`config.mk`:
```
export PLATFORM = asap7
export DESIGN_NAME = pitch_tracker
export DESIGN_NICKNAME = d
export VERILOG_FILES = /design/src/rtl/pitch_tracker.sv
export SDC_FILE = /design/constraint.sdc
export NUM_CORES = 1
export LEC_CHECK = 0
export ABC_AREA = 1
export ABC_CLOCK_PERIOD_IN_PS = 1660
export BUFFER_PORTS_ARGS = -buffer_cell BUFx2_ASAP7_75t_R
export CAP_MARGIN = 25
export CORE_ASPECT_RATIO = 1.25
export CORE_UTILIZATION = 58
export CORNER = WC
export CTS_CLUSTER_DIAMETER = 10
export DETAILED_ROUTE_END_ITERATION = 6
export HOLD_SLACK_MARGIN = 6.0
export PLACE_DENSITY_LB_ADDON = 0.3
export SETUP_SLACK_MARGIN = 20.0
export SLEW_MARGIN = 20
export SYNTH_ARGS = -nofsm -noshare
export SYNTH_HDL_FRONTEND = slang
export SYNTH_SLANG_ARGS = --single-unit
```
`constraint.sdc`:
```
# times in ps, capacitances in fF
create_clock -name clock -period 1660 [get_ports clock]
set_input_delay 166 -clock clock [delete_from_list [all_inputs] [get_ports clock]]
set_output_delay 166 -clock clock [all_outputs]
set_load 0.5 [all_outputs]
```
`src/rtl/pitch_tracker.sv`:
```
// pitch_tracker: two-stage pitch tracker for per-frame HPS peak bins.
// Stage 1 registers the filtered sample f; stage 2 runs a SEARCH/LOCKED FSM
// that qualifies a pitch after LOCK_COUNT consecutive matches and releases it
// after DROP_COUNT consecutive misses.
// Optional feature: define PITCH_TRACKER_MEDIAN_EN to replace the stage-1
// pass-through register with a 3-sample median filter.
module pitch_tracker #(
    parameter int unsigned K_WIDTH    = 12,
    parameter int unsigned TOL        = 2,
    parameter int unsigned LOCK_COUNT = 3,
    parameter int unsigned DROP_COUNT = 4
) (
    input  logic               clock,
    input  logic               reset_n,
    input  logic [K_WIDTH-1:0] k_max,
    input  logic               k_max_valid,
    output logic [K_WIDTH-1:0] pitch_k,
    output logic               pitch_valid,
    output logic               pitch_locked
);

    localparam int unsigned CNT_TOP = (LOCK_COUNT > DROP_COUNT) ? LOCK_COUNT : DROP_COUNT;
    localparam int unsigned CW      = (CNT_TOP < 1) ? 1 : $clog2(CNT_TOP + 1);
    localparam int unsigned DW      = K_WIDTH + 1;

    localparam logic [DW-1:0] TOL_D   = DW'(TOL);
    localparam logic [CW-1:0] LOCK_C  = CW'(LOCK_COUNT);
    localparam logic [CW-1:0] DROP_C  = CW'(DROP_COUNT);
    localparam logic [CW-1:0] ONE_C   = CW'(1);
    localparam logic [CW-1:0] CNT_SAT = {CW{1'b1}};

    typedef enum logic [0:0] {StSearch, StLocked} state_e;

    // Stage-1 output: filtered sample and its qualifier
    logic               s1_valid;
    logic [K_WIDTH-1:0] s1_f;

`ifdef PITCH_TRACKER_MEDIAN_EN
    // Two stored samples plus the incoming one form the 3-deep window
    logic [K_WIDTH-1:0] hist0;
    logic [K_WIDTH-1:0] hist1;
    logic [1:0]         hist_cnt;

    function automatic logic [K_WIDTH-1:0] median3(input logic [K_WIDTH-1:0] a,
                                                   input logic [K_WIDTH-1:0] b,
                                                   input logic [K_WIDTH-1:0] c);
        logic [K_WIDTH-1:0] lo;
        logic [K_WIDTH-1:0] hi;
        lo = (a < b) ? a : b;
        hi = (a < b) ? b : a;
        if (c <= lo) begin
            return lo;
        end else if (c >= hi) begin
            return hi;
        end
        return c;
    endfunction

    // Shift history and register the median once three samples are present
    always_ff @(posedge clock or negedge reset_n) begin
        if (!reset_n) begin
            hist0    <= '0;
            hist1    <= '0;
            hist_cnt <= '0;
            s1_valid <= 1'b0;
            s1_f     <= '0;
        end else begin
            s1_valid <= k_max_valid && (hist_cnt == 2'd2);
            if (k_max_valid) begin
                hist1 <= hist0;
                hist0 <= k_max;
                if (hist_cnt != 2'd2) begin
                    hist_cnt <= hist_cnt + 2'd1;
                end
                s1_f <= median3(k_max, hist0, hist1);
            end
        end
    end
`else
    // Pass-through register keeps the same two-cycle latency as the median path
    always_ff @(posedge clock or negedge reset_n) begin
        if (!reset_n) begin
            s1_valid <= 1'b0;
            s1_f     <= '0;
        end else begin
            s1_valid <= k_max_valid;
            if (k_max_valid) begin
                s1_f <= k_max;
            end
        end
    end
`endif

    state_e             state;
    logic [K_WIDTH-1:0] candidate;
    logic [CW-1:0]      match_cnt;
    logic [CW-1:0]      miss_cnt;

    // Distance is taken one bit wider than the bins so it can never wrap
    function automatic logic [DW-1:0] abs_diff(input logic [K_WIDTH-1:0] a,
                                               input logic [K_WIDTH-1:0] b);
        logic [DW-1:0] ea;
        logic [DW-1:0] eb;
        ea = {1'b0, a};
        eb = {1'b0, b};
        return (ea >= eb) ? (ea - eb) : (eb - ea);
    endfunction

    logic          voiced;
    logic          cand_match;
    logic          pitch_match;
    logic [CW-1:0] match_next;
    logic [CW-1:0] miss_inc;

    // Match decisions and saturating counter next values for the FSM
    always_comb begin
        voiced      = (s1_f != '0);
        // match_cnt == 0 means there is no candidate to compare against
        cand_match  = voiced && (match_cnt != '0) && (abs_diff(s1_f, candidate) <= TOL_D);
        pitch_match = voiced && (abs_diff(s1_f, pitch_k) <= TOL_D);
        match_next  = '0;
        if (cand_match) begin
            match_next = (match_cnt == CNT_SAT) ? match_cnt : match_cnt + ONE_C;
        end else if (voiced) begin
            match_next = ONE_C;
        end
        miss_inc = (miss_cnt == CNT_SAT) ? miss_cnt : miss_cnt + ONE_C;
    end

    // Tracking FSM with registered outputs
    always_ff @(posedge clock or negedge reset_n) begin
        if (!reset_n) begin
            state        <= StSearch;
            candidate    <= '0;
            match_cnt    <= '0;
            miss_cnt     <= '0;
            pitch_k      <= '0;
            pitch_valid  <= 1'b0;
            pitch_locked <= 1'b0;
        end else begin
            pitch_valid <= 1'b0;
            if (s1_valid) begin
                unique case (state)
                    StSearch: begin
                        match_cnt <= match_next;
                        // Unvoiced clears candidate because s1_f is zero
                        if (!cand_match) begin
                            candidate <= s1_f;
                        end
                        if (voiced && (match_next >= LOCK_C)) begin
                            state        <= StLocked;
                            pitch_locked <= 1'b1;
                            pitch_k      <= s1_f;
                            pitch_valid  <= 1'b1;
                            miss_cnt     <= '0;
                        end
                    end
                    StLocked: begin
                        if (pitch_match) begin
                            pitch_k     <= s1_f;
                            pitch_valid <= 1'b1;
                            miss_cnt    <= '0;
                        end else begin
                            miss_cnt <= miss_inc;
                            if (miss_inc >= DROP_C) begin
                                // pitch_k keeps the last locked value
                                state        <= StSearch;
                                pitch_locked <= 1'b0;
                                candidate    <= s1_f;
                                match_cnt    <= voiced ? ONE_C : '0;
                            end
                        end
                    end
                    default: begin
                        state        <= StSearch;
                        pitch_locked <= 1'b0;
                    end
                endcase
            end
        end
    end

endmodule

```
======== Yosys cells after proc, flatten, opt, wreduce, memory -nomap -nowiden ========
Cells that the tools add are included.
storage, ports and cells
  output and inout port bits .............. 14
  register bits after elaboration ......... 46
  word-level logic and storage cells ...... 70
  bits of input ports ..................... 15
operators by class
  magnitude comparators ................... 6
  multiplexer cells ....................... 30
  $add $sub $neg .......................... 6
  bitwise operators ....................... 1
  reduce and logical (&&, ||, !) cells .... 11
  eq/ne operators ......................... 7
operators by type and width
  operator                                                                              count
  12-bit 2-to-1 mux                                                                     5
  12-bit by 12-bit subtractor with 13-bit output                                        4
  12-bit case mux with 2 select lines                                                   2
  13-bit by 2-bit less-or-equal comparator with 1-bit output (second input constant)    2
  13-bit 2-to-1 mux                                                                     2
  12-bit greater-or-equal comparator                                                    2
  3-bit 2-to-1 mux                                                                      7
  3-bit case mux with 2 select lines                                                    2
  12-bit nonzero test                                                                   1
  1-bit 2-to-1 mux                                                                      9
  4-bit AND reduction                                                                   2
  3-bit by 1-bit adder with 3-bit output (second input constant)                        2
  3-bit equality test (second input constant)                                           2
  2-bit inequality test (second input constant)                                         3
  1-bit case mux with 2 select lines                                                    3
  3-bit AND reduction                                                                   2
  1-bit logical AND                                                                     4
  2-bit by 1-bit inequality test with 1-bit output (second input constant)              2
  3-bit by 2-bit greater-or-equal comparator with 1-bit output (second input constant)  1
  3-bit greater-or-equal comparator (second input constant)                             1
  3-bit nonzero test                                                                    1
  2-bit AND reduction                                                                   1
  1-bit inverter                                                                        1

======== Logic depth before layout (Yosys ltp) ========
Gate-level depths: netlist (run 1).
  depth after elaboration ................. 10
  depth in mapped cells ................... 22
  depth with buffers taken out ............ 19

======== Worst setup path before layout (run 1) ========
Ideal clock, no wire load.
  path kind ............................... register -> register
  from .................................... reg s1_f[6]
  to ...................................... reg pitch_k[2]
  clock period less this slack ............ 772.5 ps
  path buffers ............................ 3
  path slack .............................. 887.5 ps
  arrival ................................. 735.6 ps
  stages on the path, launching flop included .. 23
  setup time .............................. 36.9 ps
  data required time ...................... 1623.1 ps
  cell sequence ........................... DFFASRHQNx1 > BUFx12f > INVx5 > NAND2x2 > NAND2x1 > NOR2x1 > NAND2x2 > NOR2x2 > NAND2x2 > NAND2x2 > BUFx6f > NOR2x1 > INVx1 > AOI21x1 > INVx1 > OAI21x1 > NOR3x1 > NAND2x2 > NAND2x2 > INVx4 > BUFx12f > OAI21x1 > NAND2x2
on the way
  longest elaborated chain between the ends .. 9
  elaborated cells on any way between the ends .. 21
  those cells by class .................... add/sub (4); order compare (5); eq/ne (2); mux (4); reduce/logical (6)
RTL lines
  element                                                                                                      RTL line  source
  start: declaration                                                                                           36        logic [K_WIDTH-1:0] s1_f;
  start signal: assignment                                                                                     88        s1_f <= k_max;
  12-bit by 12-bit subtractor with 13-bit output / 12-bit greater-or-equal comparator (equally long branches)  106       return (ea >= eb) ? (ea - eb) : (eb - ea);
  13-bit 2-to-1 mux                                                                                            106
  13-bit by 2-bit less-or-equal comparator with 1-bit output                                                   119       cand_match = voiced && (match_cnt != '0) && (abs_diff(s1_f, candidate) <= TOL_D);
  1-bit logical AND                                                                                            119
  3-bit 2-to-1 mux                                                                                             122       if (cand_match) begin
  3-bit by 2-bit greater-or-equal comparator with 1-bit output                                                 150       if (voiced && (match_next >= LOCK_C)) begin
  1-bit logical AND                                                                                            150
  2-bit inequality test (no source line)                                                                       n/a
  3-bit AND reduction (no source line) *                                                                       n/a
  end signal: assignment                                                                                       137       pitch_k <= '0;
  end signal: assignment                                                                                       153       pitch_k <= s1_f;
  end signal: assignment                                                                                       160       pitch_k <= s1_f;
  end: declaration                                                                                             17        output logic [K_WIDTH-1:0] pitch_k,
Every way passes the cells marked *; elsewhere a longest branch is shown, timed or not.
A chain may end at the register's enable or synchronous reset.

======== Final worst setup path (run 1) ========
  from .................................... reg s1_f[2]
  to ...................................... reg state
on the way
  longest elaborated chain between the ends .. 9
  elaborated cells on any way between the ends .. 21
  those cells by class .................... add/sub (4); order compare (5); mux (7); reduce/logical (5)
RTL lines
  element                                                                                                      RTL line  source
  12-bit by 12-bit subtractor with 13-bit output / 12-bit greater-or-equal comparator (equally long branches)  106
  13-bit 2-to-1 mux                                                                                            106
  13-bit by 2-bit less-or-equal comparator with 1-bit output                                                   119
  1-bit logical AND                                                                                            119
  3-bit 2-to-1 mux                                                                                             122
  3-bit by 2-bit greater-or-equal comparator with 1-bit output                                                 150
  1-bit logical AND                                                                                            150
  1-bit 2-to-1 mux                                                                                             150
  1-bit case mux with 2 select lines *                                                                         143       unique case (state)
  end signal: assignment                                                                                       151       state <= StLocked;
  end signal: assignment                                                                                       167       state <= StSearch;
  end signal: assignment                                                                                       175       state <= StSearch;
  end: declaration                                                                                             94        state_e state;
Marks and branches as above.

==> metrics, run 1 <==
status=complete, no violations; number of post-CTS setup repair buffers=0; critical-path maximum fanout=15; Final Hold Fails=0; via count=6474; port bufs=28; Skew-Pair Late Insertion Delay=85 ps; pwr dens=1160 nW/µm²; CP Buf/Inv Count=3; first-pass iteration count of the detailed router=4; post-route ant nets=0; synthesized instance count=778; complex-gate fraction of the synthesized area=29.0%; critical path data arrival time=1073 ps; clk root buf=BUFx4; Ports=29; Bufs on Longest Clock Path=2; Worst Setup Start Kind=flip-flop; num rows=51; die height=15.9 µm; maximum vdd ir drop=513 µV; die width=13.1 µm; Hold Crit Class=primary input to async pin; TritonCTS clock tree=built; post-cts sizing count=0; Starting Density=59.0%; Synthesis Warnings=1; Syn-to-layout area delta=5.83%; placed cell areas=94.1 µm²; final setup fails=0; area share of fa/ha/maj cells after synthesis=0.292%; crit-path cells=INVx3 -> NAND2x1 -> NAND2x2 -> NOR2x1 -> NAND2x1 -> AOI21x1 -> NAND2x2 -> NAND2x2 -> NOR2x1 -> INVx1 -> NAND3x1 -> AOI21x1 -> NAND2x1 -> NOR2x1 -> NAND2x2 -> NAND2x2 -> INVx4 -> NAND2x1 -> AO21x1; Setup CP Type=flip-flop to flip-flop; # Max-Cap Violations=0; Total GRT Usage=10.9%; Top delay family on crit path=simple AND/OR/NAND/NOR gates; core area=152 µm²; most frequent cells in the layout=119 x NOR2x1, 116 x NAND2x1, 110 x OAI21x1, 92 x INVx1, 67 x AOI21x1; Rel. slew slack=22.7%; main combinational cell family by area after synthesis=simple AND/OR/NAND/NOR gates; first-pass GRT wire length=2.95 mm; Final Max Tran Viols=0; post-synth cell types=32; CTS Sinks=46; ys async rst share=100%; Req. time, crit path=1723 ps; main flop type after synthesis=DFFASRHQNx1; post-DP HPWL=1.57 mm; cts hold-fix bufs=0; vias in the first global route=6120; Final #Nets=854; setup TNS=0 ps; Netlist Area Pre-Place=90.0 µm²; DR vias/cell=6.88; Num CTS Buffers=5; die area=209 µm²; most common cell after layout, fill and taps aside=NOR2x1; CP max stage delay=164 ps; Period Utilization, post-route=60.8%; initial drt markers=94; flops & latches, synth=46; most used cell, CP=NAND2x2; clock skew=6.57 ps; Routability Congestion=0.570; M3 Routed Length=1.09 mm; Final Critical Period=1010 ps; post-synthesis sequential area ratio=19.4%; M2 WL=610 µm; Clock H-tree levels=2; post-synthesis xor/xnor area fraction=4.65%; slowest library cell on the worst path=DFFASRHQNx1; Simple-Gate Fraction of Synth Area=36.7%; M4 Routed Length=101 µm; Mean Syn Cell Area=0.116 µm²; P_leak=0.924 µW; Antenna diodes=0; unrepaired setup endpoints after global routing=false; DR WL/cell=1.96 µm; GRT Residual Overflow=0; clk slew on worst S/H paths=41 ps; largest net degree at the start of global routing=31; # DRC=0; Slew @ Worst Pin=247 ps; Peak Freq=990 MHz; final WL=1.84 mm; share of layout cells above drive strength 1=17.8%; R2R Setup Slk=650 ps; crit end category=flip-flop; Finished Cell Area=95.3 µm²
layout make-up:
type	instances	area, µm²
multi-input cells	590	63.6
fillers	866	57.2
flip-flops and latches	46	17.4
inverters	114	5.55
well taps	102	2.97
repair buffers	36	2.80
tie cells	46	2.01
clock buffers	7	0.919
path summary, 6_finish.rpt:
| check | cells past startpoint | end | start |
|---|---|---|---|
| worst min register to register | 1 | match_cnt[1] | match_cnt[1] |
| worst max-delay path | 19 | state | s1_f[2] |
| max in group asynchronous | 2 | s1_f[1] | reset_n |
| worst max register to register | 19 | state | s1_f[2] |
| worst min-delay path | 1 | candidate[11] | reset_n |
| min in group clock | 1 | match_cnt[1] | match_cnt[1] |
cells by family after synthesis:
group,Yosys count
other,1
buffers and inverters,141
and+or+nand+nor,327
adders and majority gates,2
AOI/OAI and AO/OA,235
DFF,46
xor gates and xnor gates,26
where the power goes:
| part | switching, µW | internal, µW | total, µW |
|---|---|---|---|
| logic | 44.6 | 26.0 | 71.4 |
| clock network | 8.43 | 8.22 | 16.7 |
| registers | 3.67 | 19.0 | 22.8 |
| total | 56.7 | 53.3 | 111 |
sequential cells by signal, indices dropped and copies added, names as in the netlist:
signal        count
candidate        12
miss_cnt          3
pitch_valid       1
state             1
s1_valid          1
s1_f             12
match_cnt         3
pitch_k          12
pitch_locked      1
metrics by stage:
stage | worst slack (ps) | instances | hold slack, ps | utilization (%) | power (µW)
after global routing | 613 | 941 | 87.3 | 62.5 | 115
final | 650 | 941 | 87.6 | 62.5 | 111
after floorplan | 888 | 823 | 87.9 | - | 87.6
after detailed placement | 657 | 932 | 95.8 | 61.7 | 94.1
after global placement | 684 | 930 | 94.0 | 61.6 | 92.5
after CTS | 658 | 939 | 87.8 | 62.3 | 111
worst register-to-register path, stage delays in order (launching register included):
cell	delay [ps]
DFFASRHQNx1	164
INVx3	50
NAND2x1	42
NAND2x2	28
NOR2x1	31
NAND2x1	32
AOI21x1	58
NAND2x2	39
NAND2x2	89
NOR2x1	69
INVx1	40
NAND3x1	21
AOI21x1	22
NAND2x1	18
NOR2x1	34
NAND2x2	22
NAND2x2	76
INVx4	73
NAND2x1	45
AO21x1	35
layer usage:
| layer | vias up | part of all wire, % | global-route usage, % |
|---|---|---|---|
| M1 | 2555 | - | - |
| M2 | 3598 | 33 | 21.3 |
| M3 | 283 | 59 | 27.1 |
| M4 | 38 | 5.5 | 1.02 |
| M5 | 0 | 2.3 | 2.35 |
| M6 | 0 | 0 | 0 |
| M7 | - | 0 | 0 |
synthesized netlist by cell type (11+ instances only):
master       count  area (µm²)
AOI21x1         67        7.81
DFFASRHQNx1     46        17.4
NAND2x1        116        10.1
NOR2x1         119        10.4
AND2x2          13        1.14
BUFx6f          11        1.60
OAI21x1        110        12.8
INVx2           13       0.758
NAND3x1         30        4.81
INVx1           92        4.02
NAND2x2         25        3.65
XOR2x2          19        3.05
OA21x2          14        1.43
AO21x1          42        3.67
Note: power is estimated with default switching activity, not from simulation.
==> inputs of run 2 (changes only) <==
--- a/config.mk
+++ b/config.mk
@@ -5,12 +5,12 @@
 export SDC_FILE = /design/constraint.sdc
 export NUM_CORES = 1
 export LEC_CHECK = 0
-export ABC_AREA = 1
-export ABC_CLOCK_PERIOD_IN_PS = 1660
+export ABC_AREA = 0
+export ABC_CLOCK_PERIOD_IN_PS = 850
 export BUFFER_PORTS_ARGS = -buffer_cell BUFx2_ASAP7_75t_R
 export CAP_MARGIN = 25
 export CORE_ASPECT_RATIO = 1.25
-export CORE_UTILIZATION = 58
+export CORE_UTILIZATION = 56
 export CORNER = WC
 export CTS_CLUSTER_DIAMETER = 10
 export DETAILED_ROUTE_END_ITERATION = 6
==> constraint.sdc (replaced) <==
# times in ps, capacitances in fF
create_clock -name clock -period 850 [get_ports clock]
set_input_delay 85 -clock clock [delete_from_list [all_inputs] [get_ports clock]]
set_output_delay 85 -clock clock [all_outputs]
set_load 0.5 [all_outputs]
==> metrics, run 2 <==
RR Endpoint=pitch_k[6]; first-pass GRT wire length=2.52 mm (-15%); via count=5635 (-13%); Slew @ Worst Pin=185 ps (-62.8 ps); status=complete, no violations; share of layout cells above drive strength 1=39.0% (+21 points); Final Hold Fails=0 (unchanged); setup TNS=0 ps (unchanged); R2R Setup Slk=41 ps (-609 ps); crit end category=flip-flop; placed cell areas=76.7 µm² (-18%); most frequent cells in the layout=55 x BUFx2, 46 x INVx1, 46 x NAND2x1, 46 x DFFASRHQNx1, 46 x TIEHIx1; Setup CP Type=flip-flop to flip-flop; Mean Syn Cell Area=0.129 µm² (+12%); pwr dens=4380 nW/µm² (+280%); worst reg2reg path depth=14 (-5); pre-CTS setup slack=-5.99 ps (-663 ps); Bufs on Longest Clock Path=2 (unchanged); Worst Setup Start Kind=flip-flop; most common cell after layout, fill and taps aside=BUFx2; main flop type after synthesis=DFFASRHQNx1; Hold Crit Class=primary input to async pin; crit-path cells=BUFx6f -> BUFx6f -> XNOR2x1 -> AND2x4 -> AO32x1 -> AO22x1 -> AO21x2 -> OR4x1 -> AO221x1 -> OR5x1 -> OA31x2 -> BUFx2 -> OR3x1 -> OA21x2; # Max-Cap Violations=0 (unchanged); Total GRT Usage=11.1% (+0.18 points); P_leak=0.772 µW (-16%); first-pass iteration count of the detailed router=3 (-1); most frequent cell after synthesis=AO21x1; DR WL/cell=2.21 µm (+13%); critical-path maximum fanout=11 (-4); Clock H-tree levels=2 (unchanged); final WL=1.63 mm (-12%); num rows=46 (-9.8%); synthesized instance count=555 (-29%); CP Buf/Inv Count=3 (unchanged); Peak Freq=1240 MHz (+25%); Synth top cells by count=47 x AO21x1, 46 x DFFASRHQNx1, 46 x INVx1, 46 x NAND2x1, 41 x OA21x2; die area=177 µm² (-15%); Skew-Pair Late Insertion Delay=86 ps (about the same); die width=12.1 µm (-7.8%); Syn-to-layout area delta=10.9%; unrepaired setup endpoints after global routing=false; flops & latches, synth=46 (unchanged); Critical Path Source=s1_f[7]; TritonCTS clock tree=built; Finished Cell Area=79.4 µm² (-17%); Critical R2R Launch=s1_f[7]; Netlist Area Pre-Place=71.6 µm² (-20%); WHS=9.41 ps (-78.2 ps); Synthesis Warnings=1 (unchanged); Top delay family on crit path=compound AO/OA/AOI/OAI gates; clk slew on worst S/H paths=44 ps (+3 ps); post-synthesis sequential area ratio=24.3% (+5.0 points); initial drt markers=140 (+49%); dominant cell type by area after synthesis=DFFASRHQNx1; port bufs=28 (unchanged); Num CTS Buffers=5 (unchanged); Final Critical Period=809 ps (-201 ps); post-DP HPWL=1.29 mm (-18%); GRT Residual Overflow=0 (unchanged); Final #Nets=657 (-23%); DR vias/cell=7.67 (+11%); critical path data arrival time=890 ps (-183 ps); clock skew=7.00 ps (+0.435 ps); largest net degree at the start of global routing=28 (-9.7%); Antenna diodes=0 (unchanged); maximum vdd ir drop=1710 µV (+230%); Synth top area share=24.3% (+5.0 points); clk root buf=BUFx4; PnR worst setup slack=41.1 ps (-609 ps); # DRC=0 (unchanged); Ports=29 (unchanged); slowest library cell on the worst path=DFFASRHQNx1; vias in the first global route=5005 (-18%); die height=14.6 µm (-8.0%); post-route ant nets=0 (unchanged); Area contributors post-synth=DFFASRHQNx1 24%, OA21x2 5.8%, XNOR2x2 5.8%, AO21x1 5.7%, NAND2x1 5.6%; Req. time, crit path=932 ps (-792 ps); CTS Sinks=46 (unchanged); Final Max Tran Viols=0 (unchanged); most used cell, CP=BUFx6f; final setup fails=0 (unchanged); Rel. slew slack=42.3% (+20 points); Fillers=686 (-21%); Starting Density=57.4% (-1.6 points); Period Utilization, post-route=95.2% (+34 points); Worst path depth=14 (-5); Routability Congestion=0.591 (+3.8%); post-synth cell types=46 (+44%); ys async rst share=100% (unchanged); CP max stage delay=99 ps (-65 ps); core area=125 µm² (-18%); Worst setup endpoint=pitch_k[6]; largest registers=candidate x12, pitch_k x12, s1_f x12
==> run 2: kinds of logic after synthesis <==
kind of cell	after synthesis	share of synthesized area (%)
AO/OA/AOI/OAI	189	31.8
XOR/XNOR	46	10.4
flip-flops	46	24.3
other	1	0.0611
AND/OR/NAND/NOR	184	24.3
adder cells (fa/ha/maj)	7	1.28
buffers and inverters	82	7.84
==> run 2: how the worst min path moves through the flow <==
stage / startpoint / endpoint / depth (start not counted)
after detailed placement: match_cnt[2] / match_cnt[2] / 1
after global routing: reset_n / pitch_valid / 1
after floorplan: reset_n / candidate[0] / 0
after CTS: reset_n / pitch_valid / 1
final: reset_n / pitch_valid / 1
after global placement: match_cnt[2] / match_cnt[2] / 1
==> run 2: stage by stage <==
stage          instances  utilization, %  total power (µW)
3_5_place_dp         713            61.5               309
5_1_grt              735            63.7               360
2_1_floorplan        600               -               282
3_3_place_gp         713            61.5               306
6_report             735            63.7               348
4_1_cts              726            63.0               344
==> run 2: final cells by class <==
cell class                 count  area, µm²  area share [%]
multi-input combinational    426       48.6            61.2
sequential                    46       17.4            22.0
timing repair buffer          63       5.00            6.30
clock inverter                 1      0.321           0.404
clock buffer                   7      0.919            1.16
tie                           46       2.01            2.53
inverter                      54       2.48            3.12
tap                           92       2.68            3.38
==> run 2: where the power goes <==
group          internal (µW)  total (µW)  switching, µW
clock network           16.8        34.4           17.6
logic                    130         247            116
registers               52.8        66.6           13.7
total                    199         348            148
==> run 2: worst register-to-register path: stages (launching register included) <==
cell and delay [ps]:
DFFASRHQNx1 99, BUFx6f 40, BUFx6f 27, XNOR2x1 38
AND2x4 44, AO32x1 55, AO22x1 49, AO21x2 62
OR4x1 61, AO221x1 44, OR5x1 88, OA31x2 58
BUFx2 61, OR3x1 53, OA21x2 28
==> run 2: layer usage <==
metal	vias up	wire, µm	track usage, %
M5	0	41	2.68
M6	0	0	0
M1	2099	-	-
M3	392	851	24.2
M7	-	0	0
M4	25	176	1.76
M2	3119	558	24.7
==> run 2: repair_timing <==
action                                  CTS  global route
setup buffers                             5             9
hold buffers                              0             0
resized for setup                         0             2
endpoints found under the setup margin   28            28
pin swaps                                 1             1
gates cloned                              0             0
